==> config.mk <==
export PLATFORM = ihp-sg13g2
export DESIGN_NAME = alu_lane_sequencer
export DESIGN_NICKNAME = d
export VERILOG_FILES = /design/src/rtl/alu_lane_sequencer.sv
export SDC_FILE = /design/constraint.sdc
export NUM_CORES = 1
export LEC_CHECK = 0
export BUFFER_PORTS_ARGS = -buffer_cell sg13g2_buf_2
export CAP_MARGIN = 5
export CORE_ASPECT_RATIO = 1.4
export CORE_MARGIN = 22
export CORE_UTILIZATION = 28
export DETAILED_ROUTE_END_ITERATION = 12
export GPL_ROUTABILITY_DRIVEN = 1
export PLACE_DENSITY = 0.55
export SETUP_SLACK_MARGIN = 0.5
export SYNTH_ARGS = -nofsm -noshare
export SYNTH_HDL_FRONTEND = slang
export SYNTH_SLANG_ARGS = --single-unit
==> constraint.sdc <==
create_clock -name clk -period 2.9 [get_ports clk]
set_clock_uncertainty 0.2 [all_clocks]
set_input_delay 0.29 -clock clk [delete_from_list [all_inputs] [get_ports clk]]
set_output_delay 0.29 -clock clk [all_outputs]
set_load 0.1 [all_outputs]
==> src/rtl/alu_lane_sequencer.sv <==
`default_nettype none
// ============================================================================
// Module   : alu_lane_sequencer
// Brief    : Runs one masked vector ALU operation through a shared scalar
//            ALU, one enabled lane per cycle, and returns the assembled vector.
// Revision : 1.0 - initial release
// ============================================================================
module alu_lane_sequencer #(
    parameter int DATA_WIDTH = 8,
    parameter int LANES      = 4
) (
    input  logic                        clk,
    input  logic                        rst_n,
    input  logic                        req_valid,
    output logic                        req_ready,
    input  logic [2:0]                  req_op,
    input  logic [LANES*DATA_WIDTH-1:0] req_a,
    input  logic [LANES*DATA_WIDTH-1:0] req_b,
    input  logic [LANES-1:0]            req_mask,
    output logic [2:0]                  alu_op,
    output logic [DATA_WIDTH-1:0]       alu_a,
    output logic [DATA_WIDTH-1:0]       alu_b,
    input  logic [DATA_WIDTH-1:0]       alu_result,
    input  logic                        alu_neg,
    input  logic                        alu_zero,
    output logic                        rsp_valid,
    input  logic                        rsp_ready,
    output logic [LANES*DATA_WIDTH-1:0] rsp_result,
    output logic                        rsp_zero,
    output logic                        rsp_neg,
    output logic [LANES-1:0]            rsp_lane_neg
);

    localparam int         c_LW       = (LANES > 1) ? $clog2(LANES) : 1;
    localparam logic [1:0] c_ST_IDLE  = 2'd0;
    localparam logic [1:0] c_ST_EXEC  = 2'd1;
    localparam logic [1:0] c_ST_DONE  = 2'd2;

    logic [1:0]                  r_state;
    logic [2:0]                  r_op;
    logic [LANES*DATA_WIDTH-1:0] r_a;
    logic [LANES*DATA_WIDTH-1:0] r_b;
    logic [LANES-1:0]            r_mask;
    logic [c_LW-1:0]             r_lane;
    logic [LANES*DATA_WIDTH-1:0] r_result;
    logic [LANES-1:0]            r_lane_neg;
    logic [LANES-1:0]            r_lane_zero;
    logic                        r_flags_valid;

    logic [c_LW-1:0]             w_first_lane;
    logic [c_LW-1:0]             w_next_lane;
    logic                        w_has_next;
    logic                        w_exec;

    // Downward scans leave the lowest qualifying lane as the final assignment.
    always_comb begin
        w_first_lane = '0;
        w_next_lane  = '0;
        w_has_next   = 1'b0;
        for (int i = LANES - 1; i >= 0; i--) begin
            if (req_mask[i]) begin
                w_first_lane = c_LW'(i);
            end
            if (r_mask[i] && (i > int'(r_lane))) begin
                w_next_lane = c_LW'(i);
                w_has_next  = 1'b1;
            end
        end
    end

    assign w_exec       = (r_state == c_ST_EXEC);
    assign req_ready    = (r_state == c_ST_IDLE);
    assign rsp_valid    = (r_state == c_ST_DONE);
    assign alu_op       = w_exec ? r_op : 3'b000;
    assign alu_a        = w_exec ? r_a[r_lane*DATA_WIDTH +: DATA_WIDTH] : '0;
    assign alu_b        = w_exec ? r_b[r_lane*DATA_WIDTH +: DATA_WIDTH] : '0;
    assign rsp_result   = r_result;
    assign rsp_lane_neg = r_lane_neg;
    assign rsp_neg      = |r_lane_neg;
    // Disabled lanes count as zero so an empty mask reports zero; gated to 0 out of reset.
    assign rsp_zero     = r_flags_valid & (&(r_lane_zero | ~r_mask));

    always_ff @(posedge clk or negedge rst_n) begin
        if (!rst_n) begin
            r_state       <= c_ST_IDLE;
            r_op          <= '0;
            r_a           <= '0;
            r_b           <= '0;
            r_mask        <= '0;
            r_lane        <= '0;
            r_result      <= '0;
            r_lane_neg    <= '0;
            r_lane_zero   <= '0;
            r_flags_valid <= 1'b0;
        end else begin
            case (r_state)
                c_ST_IDLE: begin
                    if (req_valid) begin
                        r_op          <= req_op;
                        r_a           <= req_a;
                        r_b           <= req_b;
                        r_mask        <= req_mask;
                        r_result      <= req_a;
                        r_lane_neg    <= '0;
                        r_lane_zero   <= '0;
                        r_flags_valid <= 1'b1;
                        r_lane        <= w_first_lane;
                        r_state       <= (req_mask == '0) ? c_ST_DONE : c_ST_EXEC;
                    end
                end
                c_ST_EXEC: begin
                    r_result[r_lane*DATA_WIDTH +: DATA_WIDTH] <= alu_result;
                    r_lane_neg[r_lane]  <= alu_neg;
                    r_lane_zero[r_lane] <= alu_zero;
                    if (w_has_next) begin
                        r_lane <= w_next_lane;
                    end else begin
                        r_state <= c_ST_DONE;
                    end
                end
                c_ST_DONE: begin
                    if (rsp_ready) begin
                        r_state <= c_ST_IDLE;
                    end
                end
                default: r_state <= c_ST_IDLE;
            endcase
        end
    end

endmodule
`default_nettype wire
# Word-level counts from Yosys, hierarchy flattened
# Cells that the tools add are included.
[word_totals]
reg_bits = 116
latch_bits = 0
ram_bits = 0
mem_bits_ro = 0
in_bits = 85
output_inout_bits = 59
word_cells = 73
memories = 0
[op_classes]
add_sub_neg = 1
n_mul = 0
div = 0
magnitude_cmp = 5
eq_ne = 6
shift = 4
n_mux = 31
bitwise_logic = 3
reduce_logical = 13
[op_table]
columns = ["op", "n"]
rows = [
  ["one-hot mux 32 bit (2 select lines)", 1],
  ["variable part select 32 x 6 -> 8 bit", 2],
  ["negator 5 -> 34 bit", 1],
  ["variable shift 8 x 34 -> 32 bit (first input constant)", 1],
  ["variable part select 8 x 34 -> 32 bit", 1],
  ["bitwise mux 32 bit", 1],
  ["2-to-1 mux 32 bit", 1],
  ["2-to-1 mux 2 bit", 13],
  ["2-to-1 mux 8 bit", 2],
  ["one-hot mux 4 bit (2 select lines)", 2],
  ["bitwise mux 4 bit", 2],
  ["!= test 2 bit (second input constant)", 3],
  ["one-hot mux 2 bit (3 select lines)", 1],
  ["AND reduction 3 bit", 2],
  ["greater-than comparator 2 bit (first input constant)", 2],
  ["logical AND 1 bit", 4],
  ["zero test 4 bit", 1],
  ["2-to-1 mux 1 bit", 4],
  ["2-to-1 mux 4 bit", 1],
  ["NOT 4 bit", 1],
  ["bitwise OR 4 bit", 1],
  ["one-hot mux 2 bit (2 select lines)", 1],
  ["AND reduction 2 bit", 2],
  ["AND reduction 4 bit", 1],
  ["12 further kinds", 12],
]

# Longest topological paths before layout
# Gate-level depths: netlist (run 1).
[logic_depth]
word_depth = 7
ltp_mapped = 8
ltp_nobuf = 4

# Worst setup path after synthesis (run 1)
# Ideal clock, no wire load.
[synth_path]
path_kind = "register -> output"
start = "register r_lane[1]"
end = "output port alu_a[5]"
t_arrival_ps = 1018
required_ps = 2410
path_slack_ps = 1392
stages_incl_launch_ff = 6
n_path_buf = 3
cell_sequence = "dfrbpq_1 > buf_4 > buf_2 > buf_2 > mux4_1 > and2_1"
[synth_via]
elab_chain_len = 2
[synth_rtl]
columns = ["item", "line", "text"]
rows = [
  ["start, declared", "44", "logic [c_LW-1:0] r_lane;"],
  ["start signal, assigned", "107", "r_lane <= w_first_lane;"],
  ["start signal, assigned", "116", "r_lane <= w_next_lane;"],
  ["variable part select 32 x 6 -> 8 bit", "75", "assign alu_a = w_exec ? r_a[r_lane*DATA_WIDTH +: DATA_WIDTH] : '0;"],
  ["2-to-1 mux 8 bit", "75", ""],
  ["end, declared", "21", "output logic [DATA_WIDTH-1:0] alu_a,"],
]
# Every way passes these cells.

# Final worst setup path (run 1)
[layout_path]
start = "register r_lane[0]"
end = "output port alu_a[3]"
# The elaborated chain is that of the path after synthesis.

==> metrics.md, run 1 <==
| Metric | Value |
|---|---|
| Mapped Area | about 0.0098 mm² |
| Starting Density | around 28% |
| RSZ-0062 raised after global routing | no |
| FF+latch count, synth | ~120 |
| Die ar. | ~0.054 mm² |
| Fmax | between 0.4 and 0.5 GHz |
| Cell count after synthesis | approximately 440 |
| DIE WIDTH | around 200 µm |
| TritonCTS clock tree | done |
| H-tree levels | 5 |
| TritonRoute pass-1 iters | 4 |
| Vias post-DR | 4,365 |
| Post-CTS sizing | 0 |
| Sequential cell area | 0.00568 mm² |
| Final nets | between 800 and 900 |
| Vias in the first global route | between 4,000 and 5,000 |
| Total number of yosys warnings | 1 |
| Fillers | slightly above 2,000 |
| Hold Path Class | in -> reg |
| Share of cells above drive strength 1 | a little over a quarter |
| Synth area leader | dfrbpq_1 |
| Leakage Power | between 1000 and 1500 nW |
| Slew Viols, Final | 0 |
| Post-synthesis sequential area ratio | 58.2% |
| Layout area overhead | 42.1% |
| DP Area | about 0.011 mm² |
| Vias per cell | 5.87 |
| Max-fanout violation count | 1 |
| Grt total ovfl | 0 |
| Unique cell type count in the Yosys netlist | 30 |
| PD cells | 658 mW/mm² |
| Min Tclk post-route | approximately 2.2 ns |
| Commonest non-fill, non-tap cell in the layout | buf_2 |
| Synth area leaders | dfrbpq_1 (58%), mux2_1 (12%), mux4_1 (6.2%) |
| Peak VDD IR | ~0.013 V |
| Chip Height | around 270 µm |
| Tap cells | 0 |
| 1st-iter DRT viols | about 160 |
| Initial antenna violation count | 0 |
| CP max stage delay | 0.29 ns |
| Busiest grt layer | Metal2 |
| Later-pin clock latency in the skew report | ~0.37 ns |
| Antenna viol nets, final | 0 |
| Worst Hold Launch | req_valid |
| PortBufs | ~140 |
| Root Driver | buf_8 |
| # DRC | 0 |
| Global Route Metal3 Usage | under 10% |
| First-pass GRT wire length | between 30 and 40 mm |
| Critical Path Most Common Cell | buf_2 |
| Core ar. | between 0.03 and 0.04 mm² |
| Avg WL per Cell | approximately 34 µm |
| Metal4 usage | less than 1% |
| Clk buf depth | 3 |
| CP max-delay cell | mux4_1 |
| Pin count of the biggest net entering global routing | 17 |
| Num rows | between 50 and 60 |
| GR Util All Layers | approximately 6.4% |
| CTS Sinks | 116 |
| Element type at the critical path start | flop |
| Failing checks | fanout limit |
| Global placer's final weighted congestion | roughly 0.57 |
| Most frequent cells in the layout | buf_2 (146), dfrbpq_1 (116), dlygate4sd3_1 (82) |
| TNS Setup | 0 ns |
| Max-Cap Viols | 0 |
| CTS Buf Count | 49 |
| N_diodes | 0 |
| Kind of critical path | reg -> out |
| Overall routed net length | about 25 mm |
| Worst-path clk slew | roughly 0.030 ns |
| Mapped Nets | 524 |
| Cell area after layout | about 0.014 mm² |
| Worst Tran Pin Value | 0.435 ns |
| Multi-input gate area | 0.00343 mm² |
| Final setup fails | 0 |
| I/O Pins | about 140 |
| Worst R2R Start | r_state[0] |
| Top cell type's share of synthesized area | between 50% and 60% |
| Worst setup startpoint | r_lane[0] |
| Final Cycle Share | between 70% and 80% |
| Post-DP HPWL | around 19 mm |
| Final hold vios | 0 |
| Max FO, Critical Path | 7 |
| Cells along the critical path | buf_1 -> buf_2 -> mux4_1 -> and2_1 -> buf_2 |
| Arrival @ worst endpoint | 1.66 ns |
| Status | finished with violations |
| WP data required | 2.41 ns |
| CP Capture Type | primary output |
| Rel. slew slack | roughly 83% |
| Metal2 Use GR | 16.2% |
| Mapped Avg Cell Area | ~22 µm² |
[registers in the layout, indices dropped and copies added, names as in the netlist, 2 cells and up]
signal / flops
r_b: 32
rsp_result: 32
rsp_lane_neg: 4
r_lane: 2
r_state: 2
r_mask: 4
r_op: 3
r_a: 32
r_lane_zero: 4
[synth_stat cells, drive strengths merged]
master	number
nand4	1
a21oi	6
and2	20
nor4	1
o21ai	40
nor2	7
a221oi	1
a21o	2
or2	3
a22oi	35
nor2b	2
and4	1
nand2b	9
inv	36
buf	32
nand3b	2
or4	1
nand3	1
mux2	65
mux4	16
nor3	6
nand2	36
dfrbpq	116
[logic make-up after synthesis]
| logic type | Yosys count | synth area share (%) |
|---|---|---|
| muxes | 81 | 18.3 |
| and+or+nand+nor | 90 | 8.17 |
| DFF | 116 | 58.2 |
| buffers and inverters | 68 | 6.78 |
| AOI/OAI and AO/OA | 84 | 8.57 |
[timing repair]
action | CTS | global route
hold endpoints to repair | 117 | 0
setup buffers | 0 | 0
hold buffers | 82 | 0
[area by class of cell]
type                            count  area share (%)
Clock buffer                       49            10.8
Multi-Input combinational cell    255            24.7
Clock inverter                     12           0.470
Sequential cell                   116            40.9
Inverter                           36            1.41
Timing Repair Buffer              276            21.7
[report_power, final]
group          internal, mW  total (mW)  switching [mW]
registers              3.24        3.53           0.295
logic                  1.12        3.31            2.19
clock network          1.64        2.30           0.650
total                  6.00        9.14            3.14
[worst paths after layout]
| kind | depth (start not counted) | to | slack, ns |
|---|---|---|---|
| setup / recovery | 5 | alu_a[3] | 0.75 |
| hold / removal | 4 | r_state[1] | 0.04 |
| setup reg to reg | 6 | r_op[1] | 1.13 |
| max in group asynchronous | 5 | rsp_result[29] | 1.38 |
| hold reg to reg | 1 | r_flags_valid | 0.08 |
| min in group asynchronous | 2 | rsp_lane_neg[2] | 0.34 |
[metrics by stage]
step           hold slack (ns)  power, mW  instances  setup WS, ns  utilization [%]
4_1_cts                 0.0200       9.19        744         0.734             40.2
6_report                0.0368       9.14        744         0.746             40.2
3_3_place_gp            0.0732       6.77        601          1.15             31.8
5_1_grt                 0.0314       9.51        744         0.649             40.2
3_5_place_dp            0.0733       6.81        601          1.11             31.8
2_1_floorplan           0.0613       6.13        439          1.39                -
[layer usage]
layer	wire length [µm]	up-vias
Metal4	256	0
Metal3	11300	41
Metal5	0	-
Metal2	13700	2075
Metal1	-	2249
[critical path: cells and delay by family (launching register included)]
family / cells / cell delay (ns)
buffers and inverters: 3 / 0.65
multiplexers: 1 / 0.29
flip-flops: 1 / 0.26
AND/OR/NAND/NOR: 1 / 0.09
No activity file was read; power rests on OpenSTA's default activity.
==> run 2: changes to the inputs <==
--- a/config.mk
+++ b/config.mk
@@ -5,6 +5,7 @@
 export SDC_FILE = /design/constraint.sdc
 export NUM_CORES = 1
 export LEC_CHECK = 0
+export ABC_AREA = 1
 export BUFFER_PORTS_ARGS = -buffer_cell sg13g2_buf_2
 export CAP_MARGIN = 5
 export CORE_ASPECT_RATIO = 1.4
@@ -12,7 +13,7 @@
 export CORE_UTILIZATION = 28
 export DETAILED_ROUTE_END_ITERATION = 12
 export GPL_ROUTABILITY_DRIVEN = 1
-export PLACE_DENSITY = 0.55
+export PLACE_DENSITY = 0.56
 export SETUP_SLACK_MARGIN = 0.5
 export SYNTH_ARGS = -nofsm -noshare
 export SYNTH_HDL_FRONTEND = slang
==> constraint.sdc (replaced) <==
create_clock -name clk -period 2 [get_ports clk]
set_clock_uncertainty 0.2 [all_clocks]
set_input_delay 0.2 -clock clk [delete_from_list [all_inputs] [get_ports clk]]
set_output_delay 0.2 -clock clk [all_outputs]
set_load 0.1 [all_outputs]
==> run 2 against run 1 <==
The run still ends with fanout limit unresolved. Via count up 11%. Core utilization rose by 3.7 points. Clock-buffer cell count grew 2. Sequential share of layout area decreased by 2.5 points. Synthesized area shrank 1.7%. Flip-flop and latch count unchanged. Highest routed layer unchanged.
==> metrics.md, run 2 <==
| Metric | Value |
|---|---|
| Mapped Nets | 568 (+8.4%) |
| TritonRoute pass-1 iters | 4 (unchanged) |
| Hold path depth | 2 (-2) |
| GR Util All Layers | 6.93% (+0.56 points) |
| Initial antenna violation count | 0 (unchanged) |
| PortBufs | 143 (unchanged) |
| Kind of critical path | reg -> out |
| Synth area leaders | dfrbpq_1 (59%), mux2_1 (10%), a22oi_1 (5.8%) |
| Layout area overhead | 54.2% |
| Worst R2R Start | r_state[1] |
| Top FF cell, synth | dfrbpq_1 |
| Status | finished with violations |
| Die ar. | 0.0528 mm² (-1.3%) |
| Leakage Power | 1330 nW (-5.8%) |
| RSZ-0062 raised after global routing | yes |
| Cell count after synthesis | 483 (+10%) |
| DIE WIDTH | 201 µm (-0.65%) |
| Worst Hold Launch | rsp_result[30] |
| TNS Setup | 0 ns (unchanged) |
| TritonCTS clock tree | done |
| Worst r2r path cells | 11 (+5) |
| Share of cells above drive strength 1 | 33.3% (+6.1 points) |
| CP Capture Type | primary output |
| Post-Place Worst Slack | 0.315 ns (-0.797 ns) |
| Post-DP HPWL | 19.9 mm (+4.7%) |
| Mapped Area | 0.00961 mm² (-1.7%) |
| Starting Density | 28.5% (+0.19 points) |
| Vias per cell | 5.70 (-2.9%) |
| Worst setup startpoint | r_lane[1] |
| FF+latch count, synth | 116 (unchanged) |
| Pin count of the biggest net entering global routing | 17 (unchanged) |
| Global placer's final weighted congestion | 0.543 (-5.5%) |
| Tap cells | 0 (unchanged) |
| Final nets | 921 (+12%) |
| Fmax | between 0.6 and 0.7 GHz |
| CTS Buf Count | 49 (unchanged) |
| Post-synth top cells | dfrbpq_1 (116), nand2_1 (60), mux2_1 (54), a22oi_1 (51), inv_1 (47) |
| Multi-input gate area | 0.00324 mm² (-5.4%) |
| Root Driver | buf_8 |
| Overall routed net length | 27.3 mm (+8.3%) |
| R2R Setup Slk | 0.54 ns (-0.59 ns) |
| Final WS setup | 0.340 ns (-0.406 ns) |
| CTS Sinks | 116 (unchanged) |
| Avg WL per Cell | 32.2 µm (-5.0%) |
| Hold path endpoint | rsp_result[30] |
| Most frequent cells in the layout | buf_2 (133), dfrbpq_1 (106), dlygate4sd3_1 (84) |
| Count leader, synth | dfrbpq_1 |
| Rel. slew slack | 90.6% (+7.9 points) |
| Worst Tran Pin Value | 0.236 ns (-0.199 ns) |
| Later-pin clock latency in the skew report | 0.37 ns (about the same) |
| First-pass GRT wire length | 39.6 mm (+5.4%) |
| I/O Pins | 144 (unchanged) |
| Total number of yosys warnings | 1 (unchanged) |
| Max-fanout violation count | 1 (unchanged) |
| Num rows | 57 (-1.7%) |
| PD cells | 937 mW/mm² (+42%) |
| Sequential cell area | 0.00570 mm² (+0.32%) |
| Vias post-DR | 4,830 (+11%) |
| Antenna viol nets, final | 0 (unchanged) |
| Fin cells | 848 (+14%) |
| 1st-iter DRT viols | 248 (+56%) |
| Arrival @ worst endpoint | 1.26 ns (-0.40 ns) |
| DP Cell Count | 667 (+11%) |
| Max FO, Critical Path | 8 (+1) |
| Element type at the critical path start | flop |
| Unique cell type count in the Yosys netlist | 23 (-23%) |
| R2R Path End | rsp_result[25] |
| Final hold vios | 0 (unchanged) |
| Chip Height | 263 µm (-0.69%) |
| Mapped Avg Cell Area | 19.9 µm² (-11%) |
| Final Cycle Share | 83.0% |
| Post-synthesis sequential area ratio | 59.2% (+0.98 points) |
| Top cell type's share of synthesized area | 59.2% (+0.98 points) |
| Synth area leader | dfrbpq_1 |
| Max-Cap Viols | 0 (unchanged) |
| WP data required | 1.60 ns (-0.81 ns) |
| H-tree levels | 5 (unchanged) |
| # DRC | 0 (unchanged) |
| Final core occ | 44.0% (+3.7 points) |
| Worst-path clk slew | 0.03 ns (about the same) |
| Clk buf depth | 3 (unchanged) |
| Vias in the first global route | 5,180 (+5.5%) |
| Hold Path Class | reg -> reg |
| Fillers | 1,946 (-6.4%) |
| Peak VDD IR | 0.0139 V (+11%) |
| Commonest non-fill, non-tap cell in the layout | buf_2 |
| Final setup fails | 0 (unchanged) |
| Min Tclk post-route | ~1.7 ns |
| Grt total ovfl | 0 (unchanged) |
| Failing checks | fanout limit |
| N_diodes | 0 (unchanged) |
| Slew Viols, Final | 0 (unchanged) |
| Core ar. | 0.0337 mm² (-2.3%) |
## run 2: final cells by class
cell class                 count  share of cell area [%]
clock buffer                  51                    10.2
sequential                   116                    38.5
inverter                      56                    2.36
clock inverter                12                   0.441
timing repair buffer         325                    26.6
multi-input combinational    288                    21.9
## run 2: worst max path at each step
stage | end | slack [ns] | cells past startpoint
3_3_place_gp | alu_b[3] | 0.33 | 6
4_1_cts | alu_a[4] | 0.33 | 7
6_report | alu_b[6] | 0.34 | 8
5_1_grt | alu_b[6] | 0.24 | 8
2_1_floorplan | alu_b[2] | 0.36 | 5
3_5_place_dp | alu_b[3] | 0.32 | 6
## run 2: power breakdown
group / switching, mW / internal (mW)
Sequential: 0.403 / 4.72
Clock: 0.951 / 2.40
Combinational: 3.52 / 1.90
## run 2: logic make-up after synthesis
group	count (synthesis)	share of synthesized area, %
multiplexers	54	10.2
AO/OA/AOI/OAI	117	12.1
AND/OR/NAND/NOR	117	10.0
flip-flops	116	59.2
buffers and inverters	79	8.50
## run 2: through the flow
stage	total power [mW]	instance area [µm²]	hold slack [ns]
after CTS	13.7	14500	0.0887
after floorplan	8.70	9640	0.0632
final	13.9	14800	0.0940
after global routing	14.5	14800	0.104
after global placement	9.67	10900	0.0782
after detailed placement	9.68	10900	0.0764
## run 2: timing repair
| action | 4_1_cts | 5_1_grt |
|---|---|---|
| hold buffers | 84 | 0 |
| resized for setup | 83 | 32 |
| setup buffers | 13 | 21 |
| endpoints found under the setup margin | 60 | 51 |
| pin swaps | 15 | 18 |
| cloned | 0 | 0 |
| hold endpoints to repair | 117 | 0 |
## run 2: critical path, stage by stage, from the launching register on
cell and delay (ns):
dfrbpq_2 0.22, inv_4 0.04, nor2_2 0.06, buf_8 0.10, buf_16 0.08, buf_1 0.07
a22oi_1 0.10, a21oi_2 0.10, buf_8 0.13
## run 2: metal layers
layer / GRT usage [%] / wire [µm] / vias to the layer above
Metal5: 0 / 0 / -
Metal4: 0.385 / 913 / 0
Metal3: 10.7 / 11800 / 87
Metal2: 17.4 / 14600 / 2260
Metal1: - / - / 2483
==> run 3: changes to the inputs <==
--- a/config.mk
+++ b/config.mk
@@ -5,7 +5,7 @@
 export SDC_FILE = /design/constraint.sdc
 export NUM_CORES = 1
 export LEC_CHECK = 0
-export ABC_AREA = 1
+export ABC_AREA = 0
 export BUFFER_PORTS_ARGS = -buffer_cell sg13g2_buf_2
 export CAP_MARGIN = 5
 export CORE_ASPECT_RATIO = 1.4
@@ -13,7 +13,7 @@
 export CORE_UTILIZATION = 28
 export DETAILED_ROUTE_END_ITERATION = 12
 export GPL_ROUTABILITY_DRIVEN = 1
-export PLACE_DENSITY = 0.56
+export PLACE_DENSITY = 0.57
 export SETUP_SLACK_MARGIN = 0.5
 export SYNTH_ARGS = -nofsm -noshare
 export SYNTH_HDL_FRONTEND = slang
==> constraint.sdc (replaced) <==
create_clock -name clk -period 1.44 [get_ports clk]
set_clock_uncertainty 0.2 [all_clocks]
set_input_delay 0.144 -clock clk [delete_from_list [all_inputs] [get_ports clk]]
set_output_delay 0.144 -clock clk [all_outputs]
set_load 0.1 [all_outputs]
==> run 3 against run 2 <==
The flow finishes with violations (fanout limit, setup timing). Largest cell class is now buffers. Clock-buffer cell count is 2 lower. Combinational power is 120% higher. Sequential share of layout area is 7.6 points lower. Non-clock buffer count is 59 higher. Total power is 71% higher. Worst setup slack worse by 0.44 ns. Wire length is 7.6% higher. Sequential power is 46% higher. Register-to-register slack worse by 0.50 ns. First-iteration DRC count is 6.9% lower. Clock power is 39% higher. Highest routed layer unchanged. Final area is 26% higher.
==> metrics.md, run 3 (same netlist as run 1, synthesis figures left out) <==
| Metric | Value |
|---|---|
| Hold Path Class | in -> async |
| GR Util All Layers | 7.11% (+0.18 points) |
| Fin cells | 852 (+0.47%) |
| Leakage Power | 1270 nW (-4.7%) |
| Cells along the critical path | buf_4 -> mux4_1 -> and2_2 -> buf_16 |
| Max FO, Critical Path | 7 (-1) |
| Clock power frac | 19.5% (-4.6 points) |
| Final hold vios | 0 (unchanged) |
| Starting Density | 28.3% (-0.19 points) |
| Avg WL per Cell | 34.5 µm (+7.1%) |
| Tap cells | 0 (unchanged) |
| Commonest non-fill, non-tap cell in the layout | buf_2 |
| Final Cycle Share | 107% |
| TritonCTS clock tree | done |
| Peak VDD IR | 0.0180 V (+30%) |
| P_int | 16.4 mW (+82%) |
| Global placer's final weighted congestion | 0.561 (+3.3%) |
| PortBufs | 143 (unchanged) |
| Slew Viols, Final | 0 (unchanged) |
| Net switching power figure | 7.35 mW (+51%) |
| DIE WIDTH | 202 µm (+0.65%) |
| Post-DP HPWL | 20.1 mm (+0.58%) |
| First-pass GRT wire length | 41.8 mm (+5.5%) |
| Rel. slew slack | 91.0% (+0.42 points) |
| Worst-path clk slew | 0.02 ns (about the same) |
| Logic pwr share | 49.0% (+10 points) |
| Final WS setup | -0.0956 ns (-0.436 ns) |
| TritonRoute pass-1 iters | 4 (unchanged) |
| Max-Cap Viols | 0 (unchanged) |
| Max-fanout violation count | 1 (unchanged) |
| Clk buf depth | 3 (unchanged) |
| Register share of total power | 31.4% (-5.5 points) |
| Num rows | 58 (+1.8%) |
| DP Area | 0.0120 mm² (+10%) |
| Sequential cell area | 0.00576 mm² (+0.95%) |
| Fmax | around 0.65 GHz |
| Fillers | 1,690 (-13%) |
| CTS Sinks | 116 (unchanged) |
| Initial antenna violation count | 0 (unchanged) |
| Final core occ | 53.9% (+10 points) |
| 1st-iter DRT viols | 231 (-6.9%) |
| Element type at the critical path start | flop |
| CTS Buf Count | 49 (unchanged) |
| Most frequent cells in the layout | buf_2 (103), buf_16 (97), dlygate4sd3_1 (85) |
| Vias post-DR | 4,984 (+3.2%) |
| H-tree levels | 5 (unchanged) |
| Kind of critical path | reg -> out |
| I/O Pins | 144 (unchanged) |
| Antenna viol nets, final | 0 (unchanged) |
| Die ar. | 0.0535 mm² (+1.4%) |
| Status | finished with violations |
| Post-Place Worst Slack | 0.0633 ns (-0.252 ns) |
| Vias per cell | 5.85 (+2.7%) |
| Overall routed net length | 29.4 mm (+7.6%) |
| Grt total ovfl | 0 (unchanged) |
| # DRC | 0 (unchanged) |
| RSZ-0062 raised after global routing | yes |
| Final setup fails | 19 (+19) |
| CP max stage delay | 0.26 ns (+0.04 ns) |
| Multi-input gate area | 0.00355 mm² (+9.6%) |
| Switching Share | 30.9% (-4.1 points) |
| Chip Height | 265 µm (+0.70%) |
| TNS Setup | -1.20 ns (-1.20 ns) |
| Failing checks | fanout limit, setup timing |
| WP data required | 1.10 ns (-0.50 ns) |
| N_diodes | 0 (unchanged) |
| Pin count of the biggest net entering global routing | 17 (unchanged) |
| DP Cell Count | 620 (-7.0%) |
| Share of cells above drive strength 1 | 43.7% (+10 points) |
| Min Tclk post-route | between 1.5 and 2 ns |
| Layout area overhead | 90.6% |
| Root Driver | buf_8 |
| Later-pin clock latency in the skew report | 0.36 ns (about the same) |
| Cell area after layout | 0.0186 mm² (+26%) |
| PD cells | 1280 mW/mm² (+36%) |
| CP Capture Type | primary output |
| Arrival @ worst endpoint | 1.19 ns (-0.07 ns) |
| Vias in the first global route | 5,357 (+3.4%) |
| Final nets | 927 (+0.65%) |
| Core ar. | 0.0345 mm² (+2.4%) |
| Worst Tran Pin Value | 0.226 ns (-0.0104 ns) |
| CP max-delay cell | dfrbpq_1 |
[run 3: layout make-up]
class / count / area share [%]
Clock buffer: 49 / 8.08
Inverter: 36 / 1.14
Timing Repair Buffer: 384 / 40.5
Clock inverter: 12 / 0.351
Multi-Input combinational cell: 255 / 19.1
Sequential cell: 116 / 30.9
[run 3: final timing paths]
| path | startpoint | to | slack [ns] | cells after the start |
|---|---|---|---|---|
| max | r_lane[1] | alu_a[6] | -0.1 | 4 |
| min | rst_n | rsp_result[15] | 0.02 | 3 |
| max reg2reg | r_lane_zero[2] | r_lane_zero[2] | 0.04 | 13 |
| min reg2reg | r_a[5] | r_a[5] | 0.10 | 2 |
| max in group asynchronous | rst_n | r_mask[1] | 0.53 | 4 |
| min in group clk | req_valid | rsp_result[12] | 0.05 | 6 |
[run 3: power groups by stage]
stage	combinational (mW)	sequential (mW)	clock [mW]
after floorplan	4.19	8.54	0
after global placement	7.68	7.11	0
after detailed placement	7.72	7.16	0
after CTS	10.5	7.43	4.66
after global routing	12.1	7.59	4.86
final	11.7	7.47	4.64
[run 3: metal layers]
layer	vias to the layer above	global-route usage, %	wire length (µm)
Metal1	2485	-	-
Metal4	0	0.394	1330
Metal3	141	10.6	12300
Metal5	-	0	0
Metal2	2358	18.5	15800
[run 3: worst max-delay path: cells and delay by family, from the launching register on]
kind	cells	cell delay, ns
simple gates	1	0.12
buf+inv	2	0.29
mux	1	0.16
flops	1	0.26
[run 3: metrics by stage]
step                total power [mW]  hold WS [ns]
floorplan                       12.7        0.0367
global placement                14.8        0.0723
detailed placement              14.9        0.0757
CTS                             22.6       0.00258
global route                    24.6        0.0255
finish                          23.8        0.0248
[run 3: what timing repair did]
| action | in CTS | in global routing |
|---|---|---|
| endpoints found under the setup margin | 175 | 214 |
| endpoints found under the hold margin | 118 | 1 |
| setup buffers | 47 | 38 |
| hold buffers | 85 | 1 |
| pin swaps | 19 | 45 |
| resized for setup | 249 | 74 |
